==> src/rtl/tap_scan_ctrl_if.sv <==
// Bus bundle between tap_scan_ctrl and its user: scan handshake, the sample
// returned from the delay line, the tap select, and the lock result.
// Optional manual tap override ports exist when TAPSCAN_MANUAL_EN is defined.
interface tap_scan_ctrl_if #(
    parameter int unsigned TAP_W    = 5,
    parameter int unsigned DATA_W   = 13,
    parameter int unsigned ACC_LOG2 = 4
);
    logic                       start;
    logic signed [DATA_W-1:0]   din;
    logic [TAP_W-1:0]           tap;
    logic                       busy;
    logic                       done;
    logic [TAP_W-1:0]           best_tap;
    logic [DATA_W+ACC_LOG2-1:0] best_metric;
`ifdef TAPSCAN_MANUAL_EN
    logic                       man_en;
    logic [TAP_W-1:0]           man_tap;
`endif

    modport slave (
        input  start,
        input  din,
`ifdef TAPSCAN_MANUAL_EN
        input  man_en,
        input  man_tap,
`endif
        output tap,
        output busy,
        output done,
        output best_tap,
        output best_metric
    );

    modport master (
        output start,
        output din,
`ifdef TAPSCAN_MANUAL_EN
        output man_en,
        output man_tap,
`endif
        input  tap,
        input  busy,
        input  done,
        input  best_tap,
        input  best_metric
    );
endinterface

==> src/rtl/tap_scan_ctrl.sv <==
// tap_scan_ctrl: sweeps the delay-line tap select over every value, sums
// |din| over a 2^ACC_LOG2-sample window per tap after a settle period, and
// locks the tap with the largest sum (lowest tap wins ties).
// Optional feature macro: TAPSCAN_MANUAL_EN (manual tap override in IDLE).
module tap_scan_ctrl #(
    parameter int unsigned TAP_W    = 5,
    parameter int unsigned DATA_W   = 13,
    parameter int unsigned SETTLE   = 3,
    parameter int unsigned ACC_LOG2 = 4
) (
    input logic             clk,
    input logic             rst_n,
    tap_scan_ctrl_if.slave  bus
);
    localparam int unsigned MET_W = DATA_W + ACC_LOG2;
    localparam logic [3:0]  SETTLE_LAST = 4'(SETTLE - 1);

    typedef enum logic [2:0] {
        S_IDLE,
        S_SETTLE,
        S_ACCUM,
        S_COMPARE,
        S_LOCK
    } state_t;

    state_t             state_q;
    logic [TAP_W-1:0]   tap_q;
    logic [TAP_W-1:0]   best_tap_q;
    logic [MET_W-1:0]   best_metric_q;
    logic [MET_W-1:0]   acc_q;
    logic [3:0]         settle_q;
    logic [ACC_LOG2-1:0] samp_q;
    logic               busy_q;
    logic               done_q;

    logic [DATA_W:0]    din_ext;
    logic [DATA_W:0]    din_abs;
    logic [MET_W-1:0]   acc_d;

    // Magnitude on DATA_W+1 bits so the most negative sample maps to +2^(DATA_W-1)
    always_comb begin
        din_ext = {bus.din[DATA_W-1], bus.din};
        din_abs = din_ext[DATA_W] ? (~din_ext + 1'b1) : din_ext;
        acc_d   = acc_q + MET_W'(din_abs);
    end

    // Scan sequencer with registered tap, status and result outputs
    always_ff @(posedge clk or negedge rst_n) begin
        if (!rst_n) begin
            state_q       <= S_IDLE;
            tap_q         <= '0;
            best_tap_q    <= '0;
            best_metric_q <= '0;
            acc_q         <= '0;
            settle_q      <= '0;
            samp_q        <= '0;
            busy_q        <= 1'b0;
            done_q        <= 1'b0;
        end else begin
            done_q <= 1'b0;
            unique case (state_q)
                S_IDLE: begin
`ifdef TAPSCAN_MANUAL_EN
                    if (bus.man_en) begin
                        tap_q <= bus.man_tap;
                    end else
`endif
                    if (bus.start) begin
                        state_q       <= S_SETTLE;
                        busy_q        <= 1'b1;
                        tap_q         <= '0;
                        best_tap_q    <= '0;
                        best_metric_q <= '0;
                        acc_q         <= '0;
                        settle_q      <= '0;
                        samp_q        <= '0;
                    end else begin
                        tap_q <= best_tap_q;
                    end
                end
                S_SETTLE: begin
                    if (settle_q == SETTLE_LAST) begin
                        settle_q <= '0;
                        state_q  <= S_ACCUM;
                    end else begin
                        settle_q <= settle_q + 4'd1;
                    end
                end
                S_ACCUM: begin
                    acc_q  <= acc_d;
                    samp_q <= samp_q + 1'b1;
                    if (samp_q == '1) begin
                        state_q <= S_COMPARE;
                    end
                end
                S_COMPARE: begin
                    if (acc_q > best_metric_q) begin
                        best_metric_q <= acc_q;
                        best_tap_q    <= tap_q;
                    end
                    if (tap_q == '1) begin
                        state_q <= S_LOCK;
                    end else begin
                        tap_q    <= tap_q + 1'b1;
                        acc_q    <= '0;
                        settle_q <= '0;
                        state_q  <= S_SETTLE;
                    end
                end
                S_LOCK: begin
                    tap_q   <= best_tap_q;
                    done_q  <= 1'b1;
                    busy_q  <= 1'b0;
                    state_q <= S_IDLE;
                end
                default: begin
                    state_q <= S_IDLE;
                    busy_q  <= 1'b0;
                end
            endcase
        end
    end

    assign bus.tap         = tap_q;
    assign bus.busy        = busy_q;
    assign bus.done        = done_q;
    assign bus.best_tap    = best_tap_q;
    assign bus.best_metric = best_metric_q;

endmodule

==> src/flat_wrapper.sv <==
// flat-port wrapper written by rule: the top's interface ports become plain ports
module tap_scan_ctrl_flat 
#(
    parameter int unsigned TAP_W    = 5,
    parameter int unsigned DATA_W   = 13,
    parameter int unsigned SETTLE   = 3,
    parameter int unsigned ACC_LOG2 = 4
)
  (clk, rst_n, bus_start, bus_din, bus_tap, bus_busy, bus_done, bus_best_tap, bus_best_metric);
  tap_scan_ctrl_if #(.TAP_W(TAP_W), .DATA_W(DATA_W), .ACC_LOG2(ACC_LOG2)) bus_i ();
  input logic clk;
  input logic rst_n;
  input wire logic [$bits(bus_i.start)-1:0] bus_start;
  input wire logic [$bits(bus_i.din)-1:0] bus_din;
  output wire logic [$bits(bus_i.tap)-1:0] bus_tap;
  output wire logic [$bits(bus_i.busy)-1:0] bus_busy;
  output wire logic [$bits(bus_i.done)-1:0] bus_done;
  output wire logic [$bits(bus_i.best_tap)-1:0] bus_best_tap;
  output wire logic [$bits(bus_i.best_metric)-1:0] bus_best_metric;
  assign bus_i.start = bus_start;
  assign bus_i.din = bus_din;
  assign bus_tap = bus_i.tap;
  assign bus_busy = bus_i.busy;
  assign bus_done = bus_i.done;
  assign bus_best_tap = bus_i.best_tap;
  assign bus_best_metric = bus_i.best_metric;
  tap_scan_ctrl #(.TAP_W(TAP_W), .DATA_W(DATA_W), .SETTLE(SETTLE), .ACC_LOG2(ACC_LOG2)) u_core (.clk(clk), .rst_n(rst_n), .bus(bus_i));
endmodule
==> config.mk <==
export PLATFORM = ihp-sg13g2
export DESIGN_NAME = tap_scan_ctrl_flat
export DESIGN_NICKNAME = d
export VERILOG_FILES = /design/src/rtl/tap_scan_ctrl_if.sv /design/src/rtl/tap_scan_ctrl.sv /design/src/flat_wrapper.sv
export SDC_FILE = /design/constraint.sdc
export NUM_CORES = 1
export LEC_CHECK = 0
export ABC_AREA = 1
export BUFFER_PORTS_ARGS = -buffer_cell sg13g2_buf_1
export CORE_MARGIN = 20
export CORE_UTILIZATION = 40
export DETAILED_ROUTE_END_ITERATION = 8
export HOLD_SLACK_MARGIN = 0.05
export PLACE_DENSITY_LB_ADDON = 0.08
export SETUP_SLACK_MARGIN = 0.5
export SLEW_MARGIN = 20
export SYNTH_ARGS = -nofsm -noshare
export SYNTH_HDL_FRONTEND = slang
export SYNTH_SLANG_ARGS = --single-unit
==> constraint.sdc <==
create_clock -name clk -period 2.7 [get_ports clk]
set_input_delay 0.405 -clock clk [delete_from_list [all_inputs] [get_ports clk]]
set_output_delay 0.405 -clock clk [all_outputs]
set_load 0.03 [all_outputs]
Word level (Yosys, flattened, before mapping)
Index checks and enable logic that the tools add are counted.
{"block": "op_classes", "n_reduce_logical": 15, "muxes": 24, "bitwise_logic": 2, "order_cmp": 1, "n_addsub": 5, "n_eq_ne": 12}
{"operator": "$mux 17", "n": 3}
{"operator": "$pmux 17 s3", "n": 1}
{"operator": "$pmux 17 s2", "n": 1}
{"operator": "$add 17x14->17", "n": 1}
{"operator": "$gt 17x17->1", "n": 1}
{"operator": "$mux 5", "n": 3}
{"operator": "$pmux 5 s3", "n": 1}
{"operator": "$add 14x1->14 const B", "n": 1}
{"operator": "$mux 14", "n": 1}
{"operator": "$not 14->14", "n": 1}
{"operator": "$mux 3", "n": 4}
{"operator": "$mux 4", "n": 3}
{"operator": "$pmux 3 s4", "n": 1}
{"operator": "$pmux 4 s3", "n": 1}
{"operator": "$reduce_and 3->1", "n": 4}
{"operator": "$pmux 5 s2", "n": 1}
{"operator": "$reduce_bool 3->1", "n": 3}
{"operator": "$add 4x1->4 const B", "n": 2}
{"operator": "$pmux 4 s2", "n": 1}
{"operator": "$reduce_and 2->1", "n": 4}
{"operator": "$eq 3x2->1 const B", "n": 2}
{"operator": "$ne 2x1->1 const B", "n": 3}
{"operator": "$add 5x1->5 const B", "n": 1}
{"operator": "$eq 5x5->1 const B", "n": 1}
{"operator": "11 further kinds", "n": 14}
{"block": "word_totals", "out_inout_bits": 29, "regBits": 57, "in_bits": 16}

Depth between registers and ports, before layout
Gate-level depths: netlist of the first run.
{"block": "depth", "word_depth": 5, "mapped_depth": 22, "mapped_depth_nobuf": 22}

Worst setup path before layout of the first run
Ideal clock, no wire load.
{"block": "synth_path", "kind": "input -> register", "from": "in bus_din[0]", "to": "reg u_core.acc_q[16]", "path_slack_ns": 0.788, "path_buffers": 0, "stages": 19, "arrival_time_ns": 1.796, "path_cell_list": "nor2_2 > nand3_1 > nor2_2 > nand3_1 > nand2b_1 > nand2b_2 > nor2_2 > nand2b_2 > nand2_2 > xor2_1 > nand2b_1 > nand2_2 > nor2_2 > nand3_1 > nand2_2 > nand3_1 > nand2_1 > nand3_1 > nand2_1"}
{"block": "synth_between", "elab_chain_cells": 5}
{"item": "from (decl)", "line_no": "flat_wrapper.sv:14", "source": "input wire logic [$bits(bus_i.din)-1:0] bus_din;"}
{"item": "$not 14->14", "line_no": "tap_scan_ctrl.sv:43", "source": "din_abs = din_ext[DATA_W] ? (~din_ext + 1'b1) : din_ext;"}
{"item": "$add 14x1->14", "line_no": "tap_scan_ctrl.sv:43"}
{"item": "$mux 14 (*)", "line_no": "tap_scan_ctrl.sv:43"}
{"item": "$add 17x14->17 (*)", "line_no": "tap_scan_ctrl.sv:44", "source": "acc_d = acc_q + MET_W'(din_abs);"}
{"item": "$pmux 17 s3 (*)", "line_no": "tap_scan_ctrl.sv:61", "source": "unique case (state_q)"}
{"item": "to (signal assigned)", "line_no": "tap_scan_ctrl.sv:54", "source": "acc_q <= '0;"}
{"item": "to (signal assigned)", "line_no": "tap_scan_ctrl.sv:74", "source": "acc_q <= '0;"}
{"item": "to (signal assigned)", "line_no": "tap_scan_ctrl.sv:90", "source": "acc_q <= acc_d;"}
{"item": "to (decl)", "line_no": "tap_scan_ctrl.sv:30", "source": "logic [MET_W-1:0] acc_q;"}
Every way passes the cells marked *; elsewhere a longest branch is shown, timed or not.
A chain may end at the register's enable or synchronous reset.

Worst setup path after layout of the first run
Same ends and word-level chain as after synthesis.

==> metrics, run 1 <==
die area ~29000 um2; CTS Sinks 57; Static Leakage approximately 550 nW; Worst EP arrival around 2.2 ns; register area share after synthesis between 40% and 50%; Post-Synthesis Cell Area ~6700 um2; Worst setup startpoint bus_din[0]; Worst-Skew Late Latency approximately 0.33 ns; Synth Warn # 1; Setup Viol. Count Final 0; largest net degree at the start of global routing 17; CTS root buffer buf_4; violation count after the first detailed-route iteration between 150 and 200; largest area contributor in the netlist dfrbpq_1; # IOs 45; Startpoint Class input pin; nets@finish 617; # Taps 0; setup tns final 0 ns; Area growth syn-to-layout 12.5%; Worst Setup EP u_core.acc_q[16]$_DFFE_PN0P_; port buffer count 44; Cell variety after synth 29; period utilization 74.0%; fin crit period 2.00 ns; die width approximately 170 um; worst-path fanout max 6; HP Class register to register; DRT antenna net count 0; Core Box Area around 16000 um2; share of layout cells above drive strength 1 under 10%; Final Hold Viols 0; clk slew on worst S/H paths 0.03 ns; H-tree levels 4; Detailed Place HPWL roughly 11000 um; crit path cell chain buf_1, nor2_2, nand3_1, nor2_2, nand3_1, nand2b_1, nand2b_2, nor2_2, nand2b_2, nand2_2, xor2_1, nand2b_1, nand2_2, nor2_2, nand3_1, nand2_2, nand3_1, nand2_1, nand3_1, nand2_1; critical path type input pin to register; DR vias/cell ~5.7; first-pass iteration count of the detailed router 4; Overflow after GRT 0; wire per inst 21.6 um; clock buffer depth 2; Crit Reg-Reg Startpoint u_core.acc_q[2]$_DFFE_PN0P_; #FFs+latches synth between 50 and 60; Slowest cell on crit path xor2_1; worst vdd ir 5.86 mV; num rows 33; RSZ-0062 raised after global routing no; Initial Util 41.5%; Slew Viols, Final 0; GRT Overall Usage 6.51%; vias in the first global route 3515; max-fanout violation count 1; outcome complete, but fails checks; Worst Reg-to-Reg Cells 20; via count ~3400; maxcap violations 0; r2r setup slk 0.77 ns; dominant cell by count in the synthesized netlist nand2_1; TritonCTS Buffers 17; total wire length 13100 um; Most used DFF post-synth dfrbpq_1; CTS tree built; ANT cells 0; Setup Skew 0.00670 ns; most frequent CP cell nand3_1; RR Endpoint u_core.bus.best_metric[9]$_DFFE_PN0P_; max_slew headroom 87.7%; failing checks fanout limit; Synth top area share between 40% and 50%; Die Span Y between 150 and 200 um; pwr/cell area roughly 500 nW/um2; post-synth net total 540; synth top area cells dfrbpq_1 42%, nand2_1 12%, nor2_1 7.4%; initial antenna violation count 0; maximum single-stage delay on the critical path between 0.1 and 0.15 ns; Hold-fix buffers, CTS 0; syn avg cell area about 13 um2; Worst Max-Slew Pin Slew approximately 0.31 ns; Setup crit end kind register; max frequency about 0.5 GHz; synth cell count leaders 110 x nand2_1, 68 x nor2_1, 65 x inv_1, 57 x dfrbpq_1, 43 x nand3_1; drt drc 0; total chip power 3.73 mW; global-route wire length before repair 21400 um; Crit path required time about 2.9 ns; GP Congestion just under 0.5; synthesized instance count around 520
## metrics by stage
| stage | util [%] | hold slack [ns] | cells | worst slack [ns] | instance area, um2 |
|---|---|---|---|---|---|
| 2_1_floorplan | - | 0.277 | 524 | 0.788 | 6670 |
| 3_3_place_gp | 44.0 | 0.283 | 581 | 0.443 | 7050 |
| 3_5_place_dp | 44.0 | 0.291 | 581 | 0.390 | 7050 |
| 4_1_cts | 46.6 | 0.290 | 605 | 0.610 | 7480 |
| 5_1_grt | 46.7 | 0.291 | 606 | 0.515 | 7500 |
| 6_report | 46.7 | 0.301 | 606 | 0.702 | 7500 |
## critical path, delay by kind of cell
kind          cells  cell delay, ns
simple gates     18            1.56
xor+xnor          1            0.14
buf+inv           1            0.09
## power by group
group,internal (mW),total [mW],switching (mW)
combinational,0.445,1.36,0.920
sequential,1.52,1.65,0.138
clock,0.453,0.710,0.256
## cell usage in the layout, fill, tap and decap left out
cell	Yosys	final
a21o_2	0	1
o21ai_1	42	42
nor2_2	6	6
a221oi_1	1	1
inv_2	2	2
xnor2_1	6	6
buf_2	2	1
nand4_1	3	3
nand3b_1	7	7
nor2b_2	3	3
nand2b_2	3	3
nor2_1	68	68
xor2_1	5	5
buf_1	11	72
buf_4	1	1
buf_8	1	16
nand2_1	110	109
nand2b_1	6	6
nor4_1	1	1
nor3_1	11	11
nand3_1	43	43
and3_1	1	1
a22oi_1	15	15
dfrbpq_1	57	57
a21oi_2	2	2
a21o_1	3	2
nor2b_1	11	11
inv_1	65	72
nand2_2	6	7
a21oi_1	32	32
## sequential cells by signal, indices dropped and copies added (netlist names)
signal / cells
u_core.acc_q: 17
u_core.bus.best_metric: 17
u_core.bus.best_tap: 5
u_core.bus.busy: 1
u_core.bus.done: 1
u_core.bus.tap: 5
u_core.samp_q: 4
u_core.settle_q: 4
u_core.state_q: 3
## per-layer routing
metal / routed length [um] / track usage [%]
Metal2: 6620 / 15.0
Metal3: 6360 / 11.4
Metal4: 134 / 0
Metal5: 0 / 0
## cell type report
| type | count | area, um2 |
|---|---|---|
| multi-input combinational | 385 | 3370 |
| clock buffer | 17 | 392 |
| timing repair buffer | 73 | 532 |
| clock inverter | 7 | 38.1 |
| inverter | 67 | 368 |
| sequential | 57 | 2790 |
| fill | 1031 | 8550 |
## logic make-up after synthesis
group,count (synthesis),share of synthesized area [%]
buf+inv,82,7.57
compound gates,95,13.7
simple gates,279,34.4
flops,57,41.9
xor+xnor,11,2.40
## repair_timing
item / 4_1_cts / 5_1_grt
setup buffers: 0 / 1
gates resized for setup: 0 / 3
setup endpoints to repair: 0 / 18
## worst min path at each step
stage,from,to,slack [ns],cells past startpoint
floorplan,u_core.samp_q[3]$_DFFE_PN0P_,u_core.samp_q[3]$_DFFE_PN0P_,0.28,2
global placement,u_core.bus.busy$_DFFE_PN0P_,u_core.bus.busy$_DFFE_PN0P_,0.28,2
detailed placement,u_core.bus.busy$_DFFE_PN0P_,u_core.bus.busy$_DFFE_PN0P_,0.29,2
CTS,bus_start,u_core.bus.busy$_DFFE_PN0P_,0.29,3
global route,bus_start,u_core.bus.busy$_DFFE_PN0P_,0.29,3
finish,u_core.bus.best_metric[12]$_DFFE_PN0P_,u_core.bus.best_metric[12]$_DFFE_PN0P_,0.30,2
(Power assumes the default switching activity.)
==> inputs of run 2 (changes only) <==
Clock period 2.7 ns to 1.9 ns, I/O delays scaled along.
==> metrics, run 2 (synthesized netlist as in run 1, its figures left out) <==
Metal4 Routed Length 785 um (was 134 um); HP Class input pin to register (was register to register); Core Box Area 16000 um2 (unchanged); worst vdd ir 8.37 mV (was 5.86 mV); maxcap violations 0 (unchanged); clk slew on worst S/H paths 0.03 ns (about the same); CTS Sinks 57 (unchanged); Slew Viols, Final 0 (unchanged); die area 28600 um2 (unchanged); # IOs 45 (unchanged); Final Hold Viols 0 (unchanged); worst hold slack 0.182 ns (was 0.301 ns); first-pass iteration count of the detailed router 4 (unchanged); vias in the first global route 4107 (was 3515); drt drc 0 (unchanged); Static Leakage 460 nW (was 555 nW); worst-path fanout max 3 (was 6); crit path cell chain inv_4, buf_8, nand3_1, a21oi_2, nand2_2, nand3_1, buf_1, buf_2, buf_2, buf_2, buf_2, buf_2, buf_2, buf_2, buf_2, buf_2, buf_2, buf_2, buf_2, nand3_1, o21ai_1 (was buf_1, nor2_2, nand3_1, nor2_2, nand3_1, nand2b_1, nand2b_2, nor2_2, nand2b_2, nand2_2, xor2_1, nand2b_1, nand2_2, nor2_2, nand3_1, nand2_2, nand3_1, nand2_1, nand3_1, nand2_1); DR vias/cell 5.40 (was 5.69); global-route wire length before repair 25000 um (was 21400 um); wire length on Metal3 6850 um (was 6360 um); GP Congestion 0.486 (was 0.496); maximum single-stage delay on the critical path 0.19 ns (was 0.14 ns); pwr/cell area 674 nW/um2 (was 497 nW/um2); total wire length 15800 um (was 13100 um); share of layout cells above drive strength 1 21.7% (was 6.93%); Crit path required time 2.10 ns (was 2.91 ns); RSZ-0062 raised after global routing yes (was no); most frequent cells in the layout 207 x buf_1, 68 x nand2_1, 65 x inv_1 (was 109 x nand2_1, 72 x inv_1, 72 x buf_1); period utilization between 90% and 100%; # Taps 0 (unchanged); largest net degree at the start of global routing 17 (unchanged); Cell Count, Final, Fillers Out 782 (was 606); max frequency between 0.5 and 0.6 GHz; Worst EP arrival 2.02 ns (was 2.21 ns); total chip power 6.36 mW (was 3.73 mW); die width 169 um (unchanged); Setup Skew 0.00487 ns (was 0.00670 ns); DRT antenna net count 0 (unchanged); wire per inst 20.2 um (was 21.6 um); Setup crit end kind register (unchanged); Hold-fix buffers, CTS 0 (unchanged); max_slew headroom 88.0% (was 87.7%); CTS tree built (unchanged); fin crit period approximately 1.8 ns; failing checks fanout limit (unchanged); Area growth syn-to-layout 41.6% (was 12.5%); Initial Util 41.5% (unchanged); Setup Viol. Count Final 0 (unchanged); most frequent CP cell buf_2 (was nand3_1); Startpoint Class register (was input pin); Overflow after GRT 0 (unchanged); Worst-Skew Late Latency 0.33 ns (about the same); num rows 33 (unchanged); Detailed Place HPWL 10800 um (was 10500 um); r2r setup slk 0.08 ns (was 0.77 ns); H-tree levels 4 (unchanged); placed insts 647 (was 581); Metal2 WL 8140 um (was 6620 um); commonest non-fill, non-tap cell in the layout buf_1 (was nand2_1); Worst Max-Slew Pin Slew 0.300 ns (was 0.309 ns); initial antenna violation count 0 (unchanged); ANT cells 0 (unchanged); Slowest cell on crit path dfrbpq_2 (was xor2_1); final instance area 9440 um2 (was 7500 um2); critical path type register to register (was input pin to register); Layout fillers 939 (was 1031); nets@finish 785 (was 617); max-fanout violation count 1 (unchanged); clock buffer depth 2 (unchanged); violation count after the first detailed-route iteration 201 (was 161); via count 4226 (was 3448); Die Span Y 169 um (unchanged); DP Area 7650 um2 (was 7050 um2); outcome complete, but fails checks (unchanged); CTS root buffer buf_4 (unchanged); GRT Overall Usage 7.61% (was 6.51%); TritonCTS Buffers 17 (unchanged); port buffer count 44 (unchanged)
-- run 2: worst max-delay path, delay by kind of cell, from the launching register on --
family,cells,cell delay [ns]
AOI/OAI and AO/OA,2,0.16
buffers and inverters,15,1.02
DFF,1,0.19
and+or+nand+nor,4,0.32
-- run 2: final timing paths --
path / startpoint / to / cells after the start
setup / recovery: u_core.acc_q[1]$_DFFE_PN0P_ / u_core.acc_q[3]$_DFFE_PN0P_ / 21
hold / removal: bus_start / u_core.bus.busy$_DFFE_PN0P_ / 3
setup reg to reg: u_core.acc_q[1]$_DFFE_PN0P_ / u_core.acc_q[3]$_DFFE_PN0P_ / 21
hold reg to reg: u_core.bus.best_metric[12]$_DFFE_PN0P_ / u_core.bus.best_metric[12]$_DFFE_PN0P_ / 2
max in group asynchronous: rst_n / u_core.acc_q[6]$_DFFE_PN0P_ / 3
min in group asynchronous: rst_n / u_core.bus.tap[0]$_DFFE_PN0P_ / 1
-- run 2: per-stage QoR --
stage	setup TNS [ns]	utilization, %	setup WS, ns
2_1_floorplan	0	-	0.108
3_3_place_gp	-0.400	47.7	-0.0966
3_5_place_dp	-0.618	47.7	-0.153
4_1_cts	0	56.6	0.205
5_1_grt	-0.0282	58.8	-0.0175
6_report	0	58.8	0.0799
-- run 2: report_power, final --
part / switching, mW / total, mW / internal, mW
sequential: 0.224 / 2.39 / 2.17
clock: 0.383 / 1.07 / 0.691
combinational: 1.62 / 2.89 / 1.27
total: 2.23 / 6.36 / 4.13
-- run 2: layout make-up --
class / count / area (um2) / share of cell area, %
Multi-Input combinational cell: 385 / 3650 / 38.7
Clock inverter: 7 / 38.1 / 0.404
Clock buffer: 25 / 450 / 4.77
Timing Repair Buffer: 241 / 2100 / 22.2
Inverter: 67 / 388 / 4.11
Sequential cell: 57 / 2810 / 29.8
-- run 2: layer usage --
metal   vias up  global-route usage, %  part of all wire, %
Metal2     1843                   19.0                   51
Metal1     2245                      -                    -
Metal3      136                   12.0                   43
Metal5        -                      0                 0.32
Metal4        2                  0.240                  5.0
-- run 2: repair_timing --
item,CTS,global route
gates resized for setup,46,69
pin swaps,15,18
setup buffers,92,11
endpoints found under the setup margin,40,45
==> inputs of run 3 (changes only) <==
Settings changed: CELL_PAD_IN_SITES_DETAIL_PLACEMENT from default to 1, CELL_PAD_IN_SITES_GLOBAL_PLACEMENT from default to 1.
==> metrics, run 3 (synthesized netlist as in run 1, its figures left out) <==
most frequent cells in the layout 177 x buf_1, 69 x inv_1, 69 x nand2_1 (was 207 x buf_1, 68 x nand2_1, 65 x inv_1); CTS Sinks 57 (unchanged); Die Span Y 169 um (unchanged); fin crit period 1.86 ns (was 1.82 ns); first-pass iteration count of the detailed router 4 (unchanged); wire length on Metal3 7610 um (was 6850 um); clock buffer depth 2 (unchanged); placed insts 644 (was 647); Core Box Area 16000 um2 (unchanged); Metal2 WL 9750 um (was 8140 um); Overflow after GRT 0 (unchanged); Worst EP arrival 2.07 ns (was 2.02 ns); max_slew headroom 86.4% (was 88.0%); via count 4134 (was 4226); die width 169 um (unchanged); max frequency 0.537 GHz (was 0.549 GHz); # Taps 0 (unchanged); nets@finish 733 (was 785); Setup Skew 0.00582 ns (was 0.00487 ns); Setup Viol. Count Final 0 (unchanged); total chip power 6.21 mW (was 6.36 mW); DR vias/cell 5.66 (was 5.40); HP Class input pin to register (unchanged); initial antenna violation count 0 (unchanged); Static Leakage 411 nW (was 460 nW); worst-path fanout max 3 (unchanged); DRT antenna net count 0 (unchanged); die area 28600 um2 (unchanged); Final Hold Viols 0 (unchanged); Setup crit end kind register (unchanged); Hold-fix buffers, CTS 0 (unchanged); pwr/cell area 697 nW/um2 (was 674 nW/um2); setup tns final 0 ns (unchanged); Crit path required time 2.11 ns (was 2.10 ns); largest net degree at the start of global routing 17 (unchanged); worst hold slack 0.171 ns (was 0.182 ns); Max Used Layer Metal5 (unchanged); Worst Max-Slew Pin Slew 0.341 ns (was 0.300 ns); maxcap violations 0 (unchanged); RSZ-0062 raised after global routing yes (unchanged); Detailed Place HPWL 12600 um (was 10800 um); drt drc 0 (unchanged); vias in the first global route 4239 (was 4107); CTS tree built (unchanged); ANT cells 0 (unchanged); TritonCTS Buffers 17 (unchanged); commonest non-fill, non-tap cell in the layout buf_1 (unchanged); Cell Count, Final, Fillers Out 730 (was 782); outcome complete, but fails checks (unchanged); GRT Overall Usage 8.35% (was 7.61%); H-tree levels 4 (unchanged); worst vdd ir 14.2 mV (was 8.37 mV); violation count after the first detailed-route iteration 201 (unchanged); share of layout cells above drive strength 1 19.2% (was 21.7%); final core utilization 55.5% (was 58.8%); period utilization 97.9% (was 95.8%); GP Congestion 0.486 (about the same); num rows 33 (unchanged); Slew Viols, Final 0 (unchanged); critical path type input pin to register (was register to register); global-route wire length before repair 27300 um (was 25000 um); clk slew on worst S/H paths 0.03 ns (about the same); # IOs 45 (unchanged); port buffer count 44 (unchanged); Startpoint Class input pin (was register); wire per inst 24.1 um (was 20.2 um); max-fanout violation count 1 (unchanged); Worst-Skew Late Latency 0.33 ns (about the same); Area growth syn-to-layout 33.6% (was 41.6%); Metal4 Routed Length 246 um (was 785 um); failing checks fanout limit (unchanged); Initial Util 41.5% (unchanged); CTS root buffer buf_4 (unchanged); total wire length 17600 um (was 15800 um)
-- run 3: cell types whose count changed in the layout (fill, tap and decap cells not counted), moves of 3 or more --
cell,delta
inv_2,-4
buf_8,-6
buf_1,-30
a21oi_1,+3
buf_2,-14
a21oi_2,-3
inv_1,+4
-- run 3: timing repair --
| action | CTS | global route |
|---|---|---|
| gates resized for setup | 39 | 46 |
| pin swaps | 17 | 15 |
| setup buffers | 43 | 11 |
| endpoints found under the setup margin | 39 | 44 |
-- run 3: stage by stage --
step           setup slack, ns  cell area (um2)
2_1_floorplan            0.108             6830
3_3_place_gp           -0.0961             7600
3_5_place_dp            -0.216             7600
4_1_cts                  0.156             8590
5_1_grt                 -0.113             8910
6_report                0.0395             8910
-- run 3: metal layers --
layer   vias up  track usage (%)
Metal5        -                0
Metal1     2141                -
Metal3       66             13.0
Metal4        4                0
Metal2     1923             21.4
-- run 3: final timing paths --
kind	from	endpoint	slack, ns	cells past startpoint
max reg2reg	u_core.acc_q[3]$_DFFE_PN0P_	u_core.acc_q[9]$_DFFE_PN0P_	0.10	19
max	bus_din[0]	u_core.acc_q[10]$_DFFE_PN0P_	0.04	18
min	bus_start	u_core.bus.busy$_DFFE_PN0P_	0.17	3
min reg2reg	u_core.bus.busy$_DFFE_PN0P_	u_core.bus.busy$_DFFE_PN0P_	0.29	2
max in group asynchronous	rst_n	u_core.acc_q[4]$_DFFE_PN0P_	1.18	3
min in group asynchronous	rst_n	u_core.bus.best_metric[12]$_DFFE_PN0P_	0.24	1
-- run 3: power by group --
part,internal [mW],total (mW),switching [mW]
Clock,0.692,1.09,0.399
Combinational,1.09,2.72,1.63
Sequential,2.17,2.40,0.236
Total,3.94,6.21,2.26
-- run 3: layout make-up --
class                           count  area [um2]
Clock buffer                       25         450
Clock inverter                      7        38.1
Fill cell                        1217        7140
Inverter                           67         381
Multi-Input combinational cell    385        3650
Sequential cell                    57        2810
Timing Repair Buffer              189        1580
-- run 3: worst max-delay path, stage by stage --
cell	delay, ns
buf_16	0.06
nor2_2	0.09
nand3_1	0.13
nor2_2	0.11
a21oi_1	0.09
xnor2_1	0.15
nor2_2	0.08
buf_1	0.08
nor2b_1	0.13
nand3_1	0.15
nand2_1	0.07
nand3_1	0.14
nand2_2	0.07
nand3_1	0.16
buf_1	0.11
buf_1	0.07
nand3b_1	0.05
o21ai_1	0.04
